### src/rtl/address_sequencer.sv
// rtl/address_sequencer.sv - linear/list address walker for the pattern memory storage port
// One address per ready/valid handshake; list entries are read one index ahead so list addresses flow without bubbles.
module address_sequencer #(
    parameter int XBITS     = 4,
    parameter int YBITS     = 4,
    parameter int LISTDEPTH = 32,
    parameter int LISTBITS  = $clog2(LISTDEPTH)
) (
    input  logic                   clock,
    input  logic                   resetN,
    input  logic                   start,
    input  logic                   abort,
    input  logic [1:0]             mode,
    input  logic [LISTBITS:0]      listLength,
    input  logic                   listWrEn,
    input  logic [LISTBITS-1:0]    listWrIndex,
    input  logic [XBITS-1:0]       listWrX,
    input  logic [YBITS-1:0]       listWrY,
    input  logic                   storageReady,
    output logic [XBITS+YBITS-1:0] address,
    output logic                   newAddress,
    output logic                   busy,
    output logic                   done,
    output logic [15:0]            passCount
);

    localparam int AW = XBITS + YBITS;
    localparam int IW = (AW > LISTBITS) ? AW : LISTBITS;
    localparam logic [IW-1:0]     LINEARLAST = IW'({AW{1'b1}});
    localparam logic [LISTBITS:0] DEPTHVAL   = (LISTBITS+1)'(LISTDEPTH);

    typedef enum logic [1:0] {
        IDLE,
        RUN,
        DONE
    } stateType;

    stateType          state;
    logic [IW-1:0]     index;
    logic              modeList;
    logic              modeRepeat;
    logic [LISTBITS:0] lenLatched;

    // List storage is deliberately unreset so programmed lists survive resetN.
    logic [XBITS-1:0] listX [LISTDEPTH];
    logic [YBITS-1:0] listY [LISTDEPTH];

    logic              handshake;
    logic              lastElem;
    logic [IW-1:0]     listLast;
    logic [IW-1:0]     nextIndex;
    logic [AW-1:0]     nextElem;
    logic [AW-1:0]     firstElem;
    logic [LISTBITS:0] lenSat;
    logic [LISTBITS:0] lenMinusOne;

    always_ff @(posedge clock) begin
        if (state == IDLE && listWrEn) begin
            listX[listWrIndex] <= listWrX;
            listY[listWrIndex] <= listWrY;
        end
    end

    always_comb begin
        handshake   = newAddress & storageReady;
        lenMinusOne = lenLatched - 1'b1;
        listLast    = IW'(lenMinusOne);
        lastElem    = (index == (modeList ? listLast : LINEARLAST));
        nextIndex   = lastElem ? '0 : index + 1'b1;
        nextElem    = modeList ? {listX[nextIndex[LISTBITS-1:0]], listY[nextIndex[LISTBITS-1:0]]}
                               : nextIndex[AW-1:0];
        firstElem   = mode[0] ? {listX[0], listY[0]} : '0;
        lenSat      = (listLength > DEPTHVAL) ? DEPTHVAL : listLength;
    end

    always_ff @(posedge clock or negedge resetN) begin
        if (!resetN) begin
            state      <= IDLE;
            index      <= '0;
            address    <= '0;
            newAddress <= 1'b0;
            busy       <= 1'b0;
            done       <= 1'b0;
            passCount  <= '0;
            modeList   <= 1'b0;
            modeRepeat <= 1'b0;
            lenLatched <= '0;
        end else begin
            case (state)
                IDLE: begin
                    newAddress <= 1'b0;
                    done       <= 1'b0;
                    if (start && !abort) begin
                        modeList   <= mode[0];
                        modeRepeat <= mode[1];
                        lenLatched <= lenSat;
                        index      <= '0;
                        passCount  <= '0;
                        busy       <= 1'b1;
                        if (mode[0] && listLength == '0) begin
                            state <= DONE;
                            done  <= 1'b1;
                        end else begin
                            state      <= RUN;
                            newAddress <= 1'b1;
                            address    <= firstElem;
                        end
                    end
                end
                RUN: begin
                    if (abort) begin
                        state      <= IDLE;
                        newAddress <= 1'b0;
                        busy       <= 1'b0;
                    end else if (handshake) begin
                        index <= nextIndex;
                        if (lastElem) begin
                            passCount <= passCount + 16'd1;
                            if (modeRepeat) begin
                                address <= nextElem;
                            end else begin
                                state      <= DONE;
                                newAddress <= 1'b0;
                                done       <= 1'b1;
                            end
                        end else begin
                            address <= nextElem;
                        end
                    end
                end
                DONE: begin
                    state      <= IDLE;
                    newAddress <= 1'b0;
                    done       <= 1'b0;
                    busy       <= 1'b0;
                end
                default: begin
                    state      <= IDLE;
                    newAddress <= 1'b0;
                    done       <= 1'b0;
                    busy       <= 1'b0;
                end
            endcase
        end
    end

endmodule

### config.mk
export PLATFORM = asap7
export DESIGN_NAME = address_sequencer
export DESIGN_NICKNAME = d
export VERILOG_FILES = /design/src/rtl/address_sequencer.sv
export SDC_FILE = /design/constraint.sdc
export NUM_CORES = 1
export LEC_CHECK = 0
export BUFFER_PORTS_ARGS = -buffer_cell BUFx2_ASAP7_75t_R
export CAP_MARGIN = 10
export CORE_UTILIZATION = 50
export CORNER = BC
export DETAILED_ROUTE_END_ITERATION = 7
export GPL_ROUTABILITY_DRIVEN = 1
export PLACE_DENSITY = 0.69
export SLEW_MARGIN = 10
export SYNTH_ARGS = -nofsm -noshare
export SYNTH_HDL_FRONTEND = slang
export SYNTH_SLANG_ARGS = --single-unit
### constraint.sdc
# times in ps, capacitances in fF
create_clock -name clock -period 630 [get_ports clock]
set_input_delay 126 -clock clock [delete_from_list [all_inputs] [get_ports clock]]
set_output_delay 126 -clock clock [all_outputs]
set_load 2 [all_outputs]
==> results.yml, run 1 <==
run_status:
  status: "completed"
detailed_routing:
  drc: 0
  drt_iter0_drc: 389
  wl_m4_um: 626
  wl_um: 5220
  drtAntennaViolNets: 0
  m3RoutedLength_um: 2520
  vias: 15300
  m2_length_um: 1970
  drt_first_pass_iters: 4
  wl_per_cell_um: 2.89
  top_layer_used: "M6"
  vias_per_cell: 8.47
timing:
  min_period_ps: 444
  fmax_mhz: 2250
  setup_viol: 0
  fin_setup_tns_ps: 0
  tightest_slew_ps: 200
  min_period_over_period_pct: 70.5
  whs_ps: 41.4
  fin_worst_skew_ps: 5.23
  rsz0062_at_grt: "no"
  finalHoldViolCount: 0
  slew_headroom_pct: 37.6
  slew_viol_final: 0
cts:
  worstSkewPairLatency_ps: 73
  cts.repair.resized: 0
  cts.sinks: 301
  hold_buffers: 0
  h-tree-depth: 2
  cts.clk_slew.worst_paths_ps: 12
  cts_buffer_depth: 3
  cts.root.buffer_cell: "BUFx4"
  postCtsSetupBuffers: 0
  cts_tree: "done"
  cts_made_buffers: 36
floorplanning:
  ios: 54
  die-width_um: 22.8
  die_h_um: 22.8
  die_area_sq_um: 518
  start_util_pct: 50.7
  rows: 76
  core_area_sq_um: 426
setup_path:
  cp.required_ps: 686
  crit_fanout: 32
  startpoint_type: "flip-flop"
  cpMostUsedCell: "NAND2x1"
  critPathSlowestCell: "OA31x2"
  slowest_delay_ps: 72
  crit_type: "flip-flop to flip-flop"
  crit_chain: "BUFx3 > INVx1 > NAND2x1 > NAND2x1 > OA31x2 > AND2x2 > AO221x1 > OA211x2 > OR4x1 > AOI221x1"
  end_kind: "flip-flop"
  worstPathArrival_ps: 500
cells_and_area:
  final_nets: 1657
  diodes: 0
  syn_to_final_growth_pct: 4.61
  drive_gt1_share_pct: 27.0
power:
  power_density_nw_per_um2: 11700
  p_leak_nw: 130
  power_mw: 2.64
  peakVddDrop_mv: 3.09
yosys:
  synth_xor_area_share_pct: 0.981
  synth_comb_area_leader: "compound AO/OA/AOI/OAI gates"
  ys_async_sr_fraction_pct: 15.0
  syn_area_sq_um: 216
  synth_cell_type_count: 43
  synth_compound_area_share_pct: 28.4
  ys_ff_latch: 301
  synthCells: 1613
  synth-simple-area-share_pct: 22.2
  synth_warnings: 1
  ys_seq_area_share_pct: 42.5
  synth_fa_ha_area_share_pct: 0
  avgSynthCellArea_sq_um: 0.134
  synth_ff_type: "DFFHQNx1"
min_path:
  hold_class: "flip-flop to flip-flop"
global_routing:
  globalRouteTotalUtil_pct: 12.0
  grt_pass1_vias: 13200
  grt_max_degree: 60
  grt-ovfl-total: 0
  grt_pass1_wl_um: 7720
flow_run:
  drv_cap: 0
placed_design:
  port_buffers: 53
  dp_hpwl_um: 3350
  place_congestion: 0.595
==> flip-flops by register name, indices dropped and copies added, names as in the netlist <==
name and count:
address 8, busy 1, done 1, index 8, lenLatched 6, listX 128
listY 128, modeList 1, modeRepeat 1, newAddress 1, passCount 16, state 2
==> layout by cell type (no fill, tap or decap), types with 36 or more instances in the layout <==
cell,Yosys,layout
DFFHQNx1,256,256
AO21x1,245,245
NOR2x1,171,171
OA21x2,142,142
NAND2x1,139,139
AND2x2,83,83
INVx1,70,70
BUFx2,114,64
OR3x1,59,59
DFFASRHQNx1,45,45
TIEHIx1,1,45
OA211x2,43,43
AND3x1,36,36
==> final timing paths <==
kind / startpoint / to / slack, ps / depth (start not counted)
worst max-delay path: index[1]$_DFFE_PN0P_ / address[0]$_DFFE_PN0P_ / 186 / 10
worst min-delay path: newAddress$_DFFE_PN0P_ / newAddress$_DFFE_PN0P_ / 41 / 1
worst max register to register: index[1]$_DFFE_PN0P_ / address[0]$_DFFE_PN0P_ / 186 / 10
worst min register to register: newAddress$_DFFE_PN0P_ / newAddress$_DFFE_PN0P_ / 41 / 1
max in group asynchronous: resetN / index[3]$_DFFE_PN0P_ / 509 / 1
min in group asynchronous: resetN / passCount[14]$_DFFE_PN0P_ / 79 / 1
==> layer usage <==
metal | GRT usage (%) | up-vias
M1 | - | 5587
M2 | 29.1 | 8533
M3 | 24.4 | 1074
M4 | 3.38 | 97
M5 | 1.87 | 2
M6 | 0 | 0
M7 | 0 | -
==> logic make-up after synthesis <==
kind of cell,after synthesis
buf+inv,195
simple gates,536
flops,301
compound gates,567
other cells,1
xor+xnor,13
==> power breakdown <==
part	total (mW)	internal, mW	switching, mW
Combinational	0.913	0.491	0.423
Sequential	1.14	0.981	0.155
Clock	0.590	0.329	0.261
Total	2.64	1.80	0.839
==> layout make-up <==
cell class | count | area (sq um)
repair buffers | 60 | 4.48
clock inverters | 1 | 0.0729
clock buffers | 61 | 8.60
inverters | 70 | 3.06
fillers | 2141 | 200
well taps | 152 | 4.43
flip-flops and latches | 301 | 91.7
tie cells | 45 | 1.97
multi-input cells | 1116 | 111
==> metrics by stage <==
stage / cell area [sq um] / setup slack (ps) / cells / utilization, %
2_1_floorplan: 217 / 302 / 1657 / -
3_3_place_gp: 217 / 215 / 1744 / 51.0
3_5_place_dp: 217 / 211 / 1744 / 51.0
4_1_cts: 226 / 208 / 1806 / 53.0
5_1_grt: 226 / 188 / 1806 / 53.0
6_report: 226 / 186 / 1806 / 53.0
==> cells in the mapped netlist, types with 4 or more instances <==
cell         count  share of area [%]
AND3x1          36                1.5
OA31x2           8               0.81
OR3x1           59                2.4
OR2x2            9               0.37
AOI221x1         4               0.38
OA22x2          15                1.0
XOR2x2           4               0.30
NAND2x1        139                5.6
DFFASRHQNx1     45                7.9
AND4x1          16               0.76
OA211x2         43                2.3
AOI211x1         5               0.41
INVx1           70                1.4
OR4x1           14               0.66
OAI22x1          9               0.61
OA21x2         142                6.7
AO21x1         245                9.9
AND5x1           4               0.22
AO221x1         34                2.3
AO32x1           8               0.43
NOR2x1         171                6.9
XNOR2x2          7               0.52
AND2x2          83                3.4
BUFx3            8               0.32
DFFHQNx1       256                 35
OAI21x1         28                1.5
AOI21x1         11               0.60
AO31x2           5               0.54
BUFx2          114                3.9
==> worst max-delay path, delay by kind of cell (launching register included) <==
kind | cells | cell delay, ps
AOI/OAI and AO/OA | 4 | 130
DFF | 1 | 39
buffers and inverters | 2 | 77
and+or+nand+nor | 4 | 160
Power figures use the tool's default switching activity.
==> inputs of run 2 (changes only) <==
--- a/config.mk
+++ b/config.mk
@@ -5,6 +5,7 @@
 export SDC_FILE = /design/constraint.sdc
 export NUM_CORES = 1
 export LEC_CHECK = 0
+export ABC_AREA = 1
 export BUFFER_PORTS_ARGS = -buffer_cell BUFx2_ASAP7_75t_R
 export CAP_MARGIN = 10
 export CORE_UTILIZATION = 50
==> constraint.sdc (replaced) <==
# times in ps, capacitances in fF
create_clock -name clock -period 416 [get_ports clock]
set_input_delay 83.2 -clock clock [delete_from_list [all_inputs] [get_ports clock]]
set_output_delay 83.2 -clock clock [all_outputs]
set_load 2 [all_outputs]
==> results.yml, run 2 <==
global_routing:
  grt_pass1_wl_um: 7970
  globalRouteTotalUtil_pct: 11.4
  grt_max_degree: 46
  grt_pass1_vias: 14100
  grt-ovfl-total: 0
setup_path:
  startpoint_type: "flip-flop"
  crit_buf_inv: 2
  slowest_delay_ps: 70
  critPathSlowestCell: "DFFASRHQNx1"
  crit_type: "flip-flop to flip-flop"
  crit_chain: "NAND2x2 > NOR2x2 > NAND2x2 > NAND2x1 > NAND3x1 > NAND2x1 > NAND2x1 > OAI21x1 > BUFx6f > BUFx6f > AO21x1 > AND2x2 > NOR2x1 > OAI21x1 > NAND3x1 > NAND2x1 > AOI21x1"
  cpMostUsedCell: "NAND2x1"
  end_kind: "flip-flop"
  crit_fanout: 22
  crit_family: "simple AND/OR/NAND/NOR gates"
  cp.required_ps: 469
  worstPathArrival_ps: 440
floorplanning:
  die-width_um: 23.6
  ios: 54
  rows: 79
  die_area_sq_um: 558
  die_h_um: 23.6
  core_area_sq_um: 460
  start_util_pct: 50.9
run_status:
  status: "completed"
detailed_routing:
  drc: 0
  wl_m4_um: 546
  vias: 16000
  wl_per_cell_um: 2.52
  drt_iter0_drc: 335
  wl_um: 5320
  m3RoutedLength_um: 2560
  top_layer_used: "M6"
  vias_per_cell: 7.60
  drtAntennaViolNets: 0
  drt_first_pass_iters: 4
  m2_length_um: 2100
timing:
  setup_viol: 0
  fin_worst_skew_ps: 7.03
  rsz0062_at_grt: "no"
  finalHoldViolCount: 0
  fin_setup_tns_ps: 0
  min_period_ps: 387
  slew_viol_final: 0
  min_period_over_period_pct: 93.0
  tightest_slew_ps: 195
  fmax_mhz: 2590
  slew_headroom_pct: 39.1
cells_and_area:
  top_regs: "listX x128, listY x128, passCount x16"
  diodes: 0
  final_common_cell: "NOR2x1"
  fillCellCount: 2431
  syn_to_final_growth_pct: 5.04
  drive_gt1_share_pct: 16.1
  design_area_sq_um: 246
  final_nets: 1968
  final_cell_mix: "NOR2x1, DFFHQNx1, NAND2x1"
cts:
  cts_tree: "done"
  cts.repair.resized: 0
  h-tree-depth: 1
  cts.root.buffer_cell: "BUFx8"
  worstSkewPairLatency_ps: 68
  cts_buffer_depth: 3
  postCtsSetupBuffers: 0
  cts.clk_slew.worst_paths_ps: 14
  hold_buffers: 0
  cts.sinks: 301
  cts_made_buffers: 18
yosys:
  ys_seq_area_share_pct: 39.2
  synth_cell_type_count: 32
  synth_ff_type: "DFFHQNx1"
  avgSynthCellArea_sq_um: 0.123
  ys_async_sr_fraction_pct: 15.0
  yosys-top-cells-area: "DFFHQNx1, NOR2x1, NAND2x1"
  synth_warnings: 1
  synth_top_area_share_pct: 31.9
  yosysTopAreaCell: "DFFHQNx1"
  syn_area_sq_um: 234
  yosysMostFrequentCell: "NOR2x1"
  yosys-top-cells-count: "NOR2x1, DFFHQNx1, NAND2x1"
  synthCells: 1908
  ys_ff_latch: 301
placed_design:
  dp_hpwl_um: 3590
  port_buffers: 53
  place_congestion: 0.595
  dpl_cell_area_sq_um: 238
min_path:
  hold_class: "input pin to flip-flop"
power:
  p_leak_nw: 149
  power_density_nw_per_um2: 18600
  peakVddDrop_mv: 9.79
  power_mw: 4.56
flow_run:
  drv_cap: 0
## run 2: changes by cell type in the layout (fill, tap and decap cells not counted), sizes merged, moves of 60 or more
cell,delta
NAND2,+111
OR3,-60
INV,+167
AOI21,+71
NOR2,+134
OAI21,+112
## run 2: worst paths after layout
check	start	end	slack [ps]	cells after the start
setup reg to reg	lenLatched[0]$_DFFE_PN0P_	address[2]$_DFFE_PN0P_	29	17
max in group asynchronous	resetN	index[2]$_DFFE_PN0P_	335	1
min in group asynchronous	resetN	passCount[13]$_DFFE_PN0P_	36	1
hold reg to reg	passCount[15]$_DFFE_PN0P_	passCount[15]$_DFFE_PN0P_	39	1
setup / recovery	lenLatched[0]$_DFFE_PN0P_	address[2]$_DFFE_PN0P_	29	17
hold / removal	listLength[2]	lenLatched[2]$_DFFE_PN0P_	28	2
## run 2: final cells by class
| type | instances | area (sq um) | area share [%] |
|---|---|---|---|
| clock inverter | 6 | 0.729 | 0.297 |
| tap | 158 | 4.61 | 1.88 |
| inverter | 233 | 10.3 | 4.19 |
| timing repair buffer | 86 | 7.45 | 3.03 |
| tie | 45 | 1.97 | 0.801 |
| clock buffer | 26 | 6.53 | 2.66 |
| multi-input combinational | 1256 | 122 | 49.8 |
| sequential | 301 | 91.7 | 37.3 |
## run 2: power by group
group	total (mW)	switching (mW)	internal (mW)
Sequential	1.87	0.194	1.67
Clock	0.851	0.408	0.444
Combinational	1.84	1.07	0.775
## run 2: cell families after synthesis
group                     after synthesis  synth area share (%)
AOI/OAI and AO/OA                     623                  27.7
xor gates and xnor gates               10                 0.686
buffers and inverters                 350                  8.45
DFF                                   301                  39.2
other                                   1                0.0187
and+or+nand+nor                       623                  23.9
## run 2: stage by stage
stage	hold WS (ps)	instances	setup slack, ps	utilization, %
floorplan	36.9	1952	107	-
global placement	37.7	2079	50.0	51.9
detailed placement	39.1	2079	44.7	51.9
CTS	25.6	2111	40.4	53.4
global route	25.4	2111	21.6	53.4
finish	28.4	2111	29.2	53.4
## run 2: worst register-to-register path, stage by stage (launching register included)
cell and delay [ps]:
DFFASRHQNx1 70, NAND2x2 31, NOR2x2 15, NAND2x2 18, NAND2x1 16, NAND3x1 18, NAND2x1 9, NAND2x1 14
OAI21x1 13, BUFx6f 24, BUFx6f 47, AO21x1 28, AND2x2 15, NOR2x1 9, OAI21x1 11, NAND3x1 17
NAND2x1 9, AOI21x1 9
## run 2: layer usage
layer / vias to the layer above / GRT usage, %
M5: 2 / 1.74
M3: 886 / 22.8
M4: 86 / 2.00
M7: - / 0
M1: 6113 / -
M2: 8950 / 28.7
M6: 0 / 0
==> inputs of run 3 (changes only) <==
--- a/config.mk
+++ b/config.mk
@@ -8,11 +8,15 @@
 export ABC_AREA = 1
 export BUFFER_PORTS_ARGS = -buffer_cell BUFx2_ASAP7_75t_R
 export CAP_MARGIN = 10
-export CORE_UTILIZATION = 50
+export CELL_PAD_IN_SITES_DETAIL_PLACEMENT = 1
+export CELL_PAD_IN_SITES_GLOBAL_PLACEMENT = 2
+export CORE_UTILIZATION = 41
 export CORNER = BC
+export CTS_CLUSTER_SIZE = 10
 export DETAILED_ROUTE_END_ITERATION = 7
 export GPL_ROUTABILITY_DRIVEN = 1
-export PLACE_DENSITY = 0.69
+export PLACE_DENSITY_LB_ADDON = 0.1
+export SKIP_LAST_GASP = 1
 export SLEW_MARGIN = 10
 export SYNTH_ARGS = -nofsm -noshare
 export SYNTH_HDL_FRONTEND = slang
==> results.yml, run 3 (same netlist as run 2, synthesis figures left out) <==
run_status:
  status: "completed"
setup_path:
  reg2reg_slack_ps: 28
  crit_chain: "NAND2x2 > NOR2x2 > NAND2x2 > NAND2x1 > XOR2x2 > NAND2x2 > NOR2x2 > AOI21x1 > BUFx3 > NAND2x1 > AOI21x1 > NOR2x1 > NOR2x1 > OAI21x1 > NAND2x1 > OAI21x1 > AOI21x1"
  worstPathArrival_ps: 440
  slowest_delay_ps: 67
  r2r-start: "lenLatched[0]$_DFFE_PN0P_"
  startpoint_type: "flip-flop"
  crit_fanout: 9
  reg2reg_to: "address[1]$_DFFE_PN0P_"
  critPathLaunch: "lenLatched[0]$_DFFE_PN0P_"
  crit_type: "flip-flop to flip-flop"
  crit_family: "simple AND/OR/NAND/NOR gates"
  end_kind: "flip-flop"
  r2r_cells: 17
  crit_buf_inv: 1
  cp.required_ps: 468
  crit_cells: 17
  critPathSlowestCell: "DFFASRHQNx1"
global_routing:
  use_m4_pct: 1.92
  grt_max_degree: 46
  grt-ovfl-total: 0
  grtUsagem2_pct: 27.4
  m3_usage_pct: 22.7
  busiest_layer: "M2"
  globalRouteTotalUtil_pct: 11.1
  grt_pass1_wl_um: 9060
  grt_pass1_vias: 14800
cells_and_area:
  design_area_sq_um: 253
  final_nets: 2002
  diodes: 0
  final_common_cell: "NOR2x1"
  final_cell_mix: "NOR2x1, DFFHQNx1, NAND2x1"
  fillCellCount: 3687
  drive_gt1_share_pct: 17.7
  syn_to_final_growth_pct: 8.34
  top_regs: "listX x128, listY x128, passCount x16"
cts:
  cts.clk_slew.worst_paths_ps: 9
  h-tree-depth: 2
  cts.sinks: 301
  cts_tree: "done"
  cts_made_buffers: 36
  cts_buffer_depth: 3
  cts.repair.resized: 0
  postCtsSetupBuffers: 0
  cts.root.buffer_cell: "BUFx8"
  worstSkewPairLatency_ps: 71
  hold_buffers: 0
timing:
  fin_worst_skew_ps: 6.24
  rsz0062_at_grt: "no"
  fin_setup_tns_ps: 0
  finalHoldViolCount: 0
  min_period_over_period_pct: 93.2
  slew_headroom_pct: 38.5
  min_period_ps: 388
  tightest_slew_ps: 197
  fmax_mhz: 2580
  slew_viol_final: 0
  setup_viol: 0
detailed_routing:
  drt_first_pass_iters: 4
  vias_per_cell: 7.50
  drc: 0
  drt_iter0_drc: 241
  drtAntennaViolNets: 0
  wl_per_cell_um: 2.85
  wl_um: 6170
  vias: 16200
floorplanning:
  ios: 54
  start_util_pct: 41.3
  die_area_sq_um: 670
  rows: 88
  core_area_sq_um: 566
  die-width_um: 25.9
  die_h_um: 25.9
min_path:
  holdPathEnd: "lenLatched[4]$_DFFE_PN0P_"
  holdPathStages: 2
  min-delay-start: "listLength[4]"
  hold_class: "input pin to flip-flop"
flow_run:
  drv_cap: 0
power:
  power_density_nw_per_um2: 19900
  peakVddDrop_mv: 4.04
  p_leak_nw: 156
placed_design:
  port_buffers: 53
  dp_hpwl_um: 4240
  dpl_cell_area_sq_um: 240
  place_congestion: 0.573
run 3: through the flow:
stage	util (%)	hold WS (ps)	cells	setup WS (ps)	power (mW)
after floorplan	-	36.9	1952	107	3.52
after global placement	42.5	38.1	2113	36.8	3.77
after detailed placement	42.5	38.4	2113	33.1	3.78
after CTS	44.8	22.0	2167	28.7	5.07
after global routing	44.8	22.3	2167	13.3	5.21
final	44.8	27.2	2167	28.2	5.05
run 3: layout make-up:
cell class	count	area (sq um)	area share (%)
clock buffer	50	11.8	4.67
clock inverter	4	1.28	0.506
inverter	233	10.3	4.06
multi-input combinational	1256	122	48.3
sequential	301	91.7	36.2
tap	176	5.13	2.03
tie	45	1.97	0.777
timing repair buffer	102	8.79	3.47
run 3: worst reg2reg max path: cells and delay by family (launching register included):
kind	cells	stage delay [ps]
xor+xnor	1	22
compound gates	5	88
buf+inv	1	40
flops	1	67
simple gates	10	153
run 3: layer usage:
layer	vias to the layer above	routed length, um
M5	4	123
M3	599	2990
M2	9344	2680
M1	6185	-
M7	-	3
M6	4	0
M4	112	373
run 3: power by group:
| group | leakage [nW] | switching, mW | total (mW) | internal [mW] |
|---|---|---|---|---|
| clock | 12.2 | 0.501 | 1.29 | 0.792 |
| combinational | 101 | 1.09 | 1.88 | 0.788 |
| sequential | 43.3 | 0.191 | 1.87 | 1.68 |
run 3: how the worst max path moves through the flow:
stage,endpoint,slack [ps]
after floorplan,address[4]$_DFFE_PN0P_,107
after global placement,address[4]$_DFFE_PN0P_,37
after detailed placement,address[4]$_DFFE_PN0P_,33
after CTS,address[4]$_DFFE_PN0P_,29
after global routing,address[7]$_DFFE_PN0P_,13
final,address[1]$_DFFE_PN0P_,28
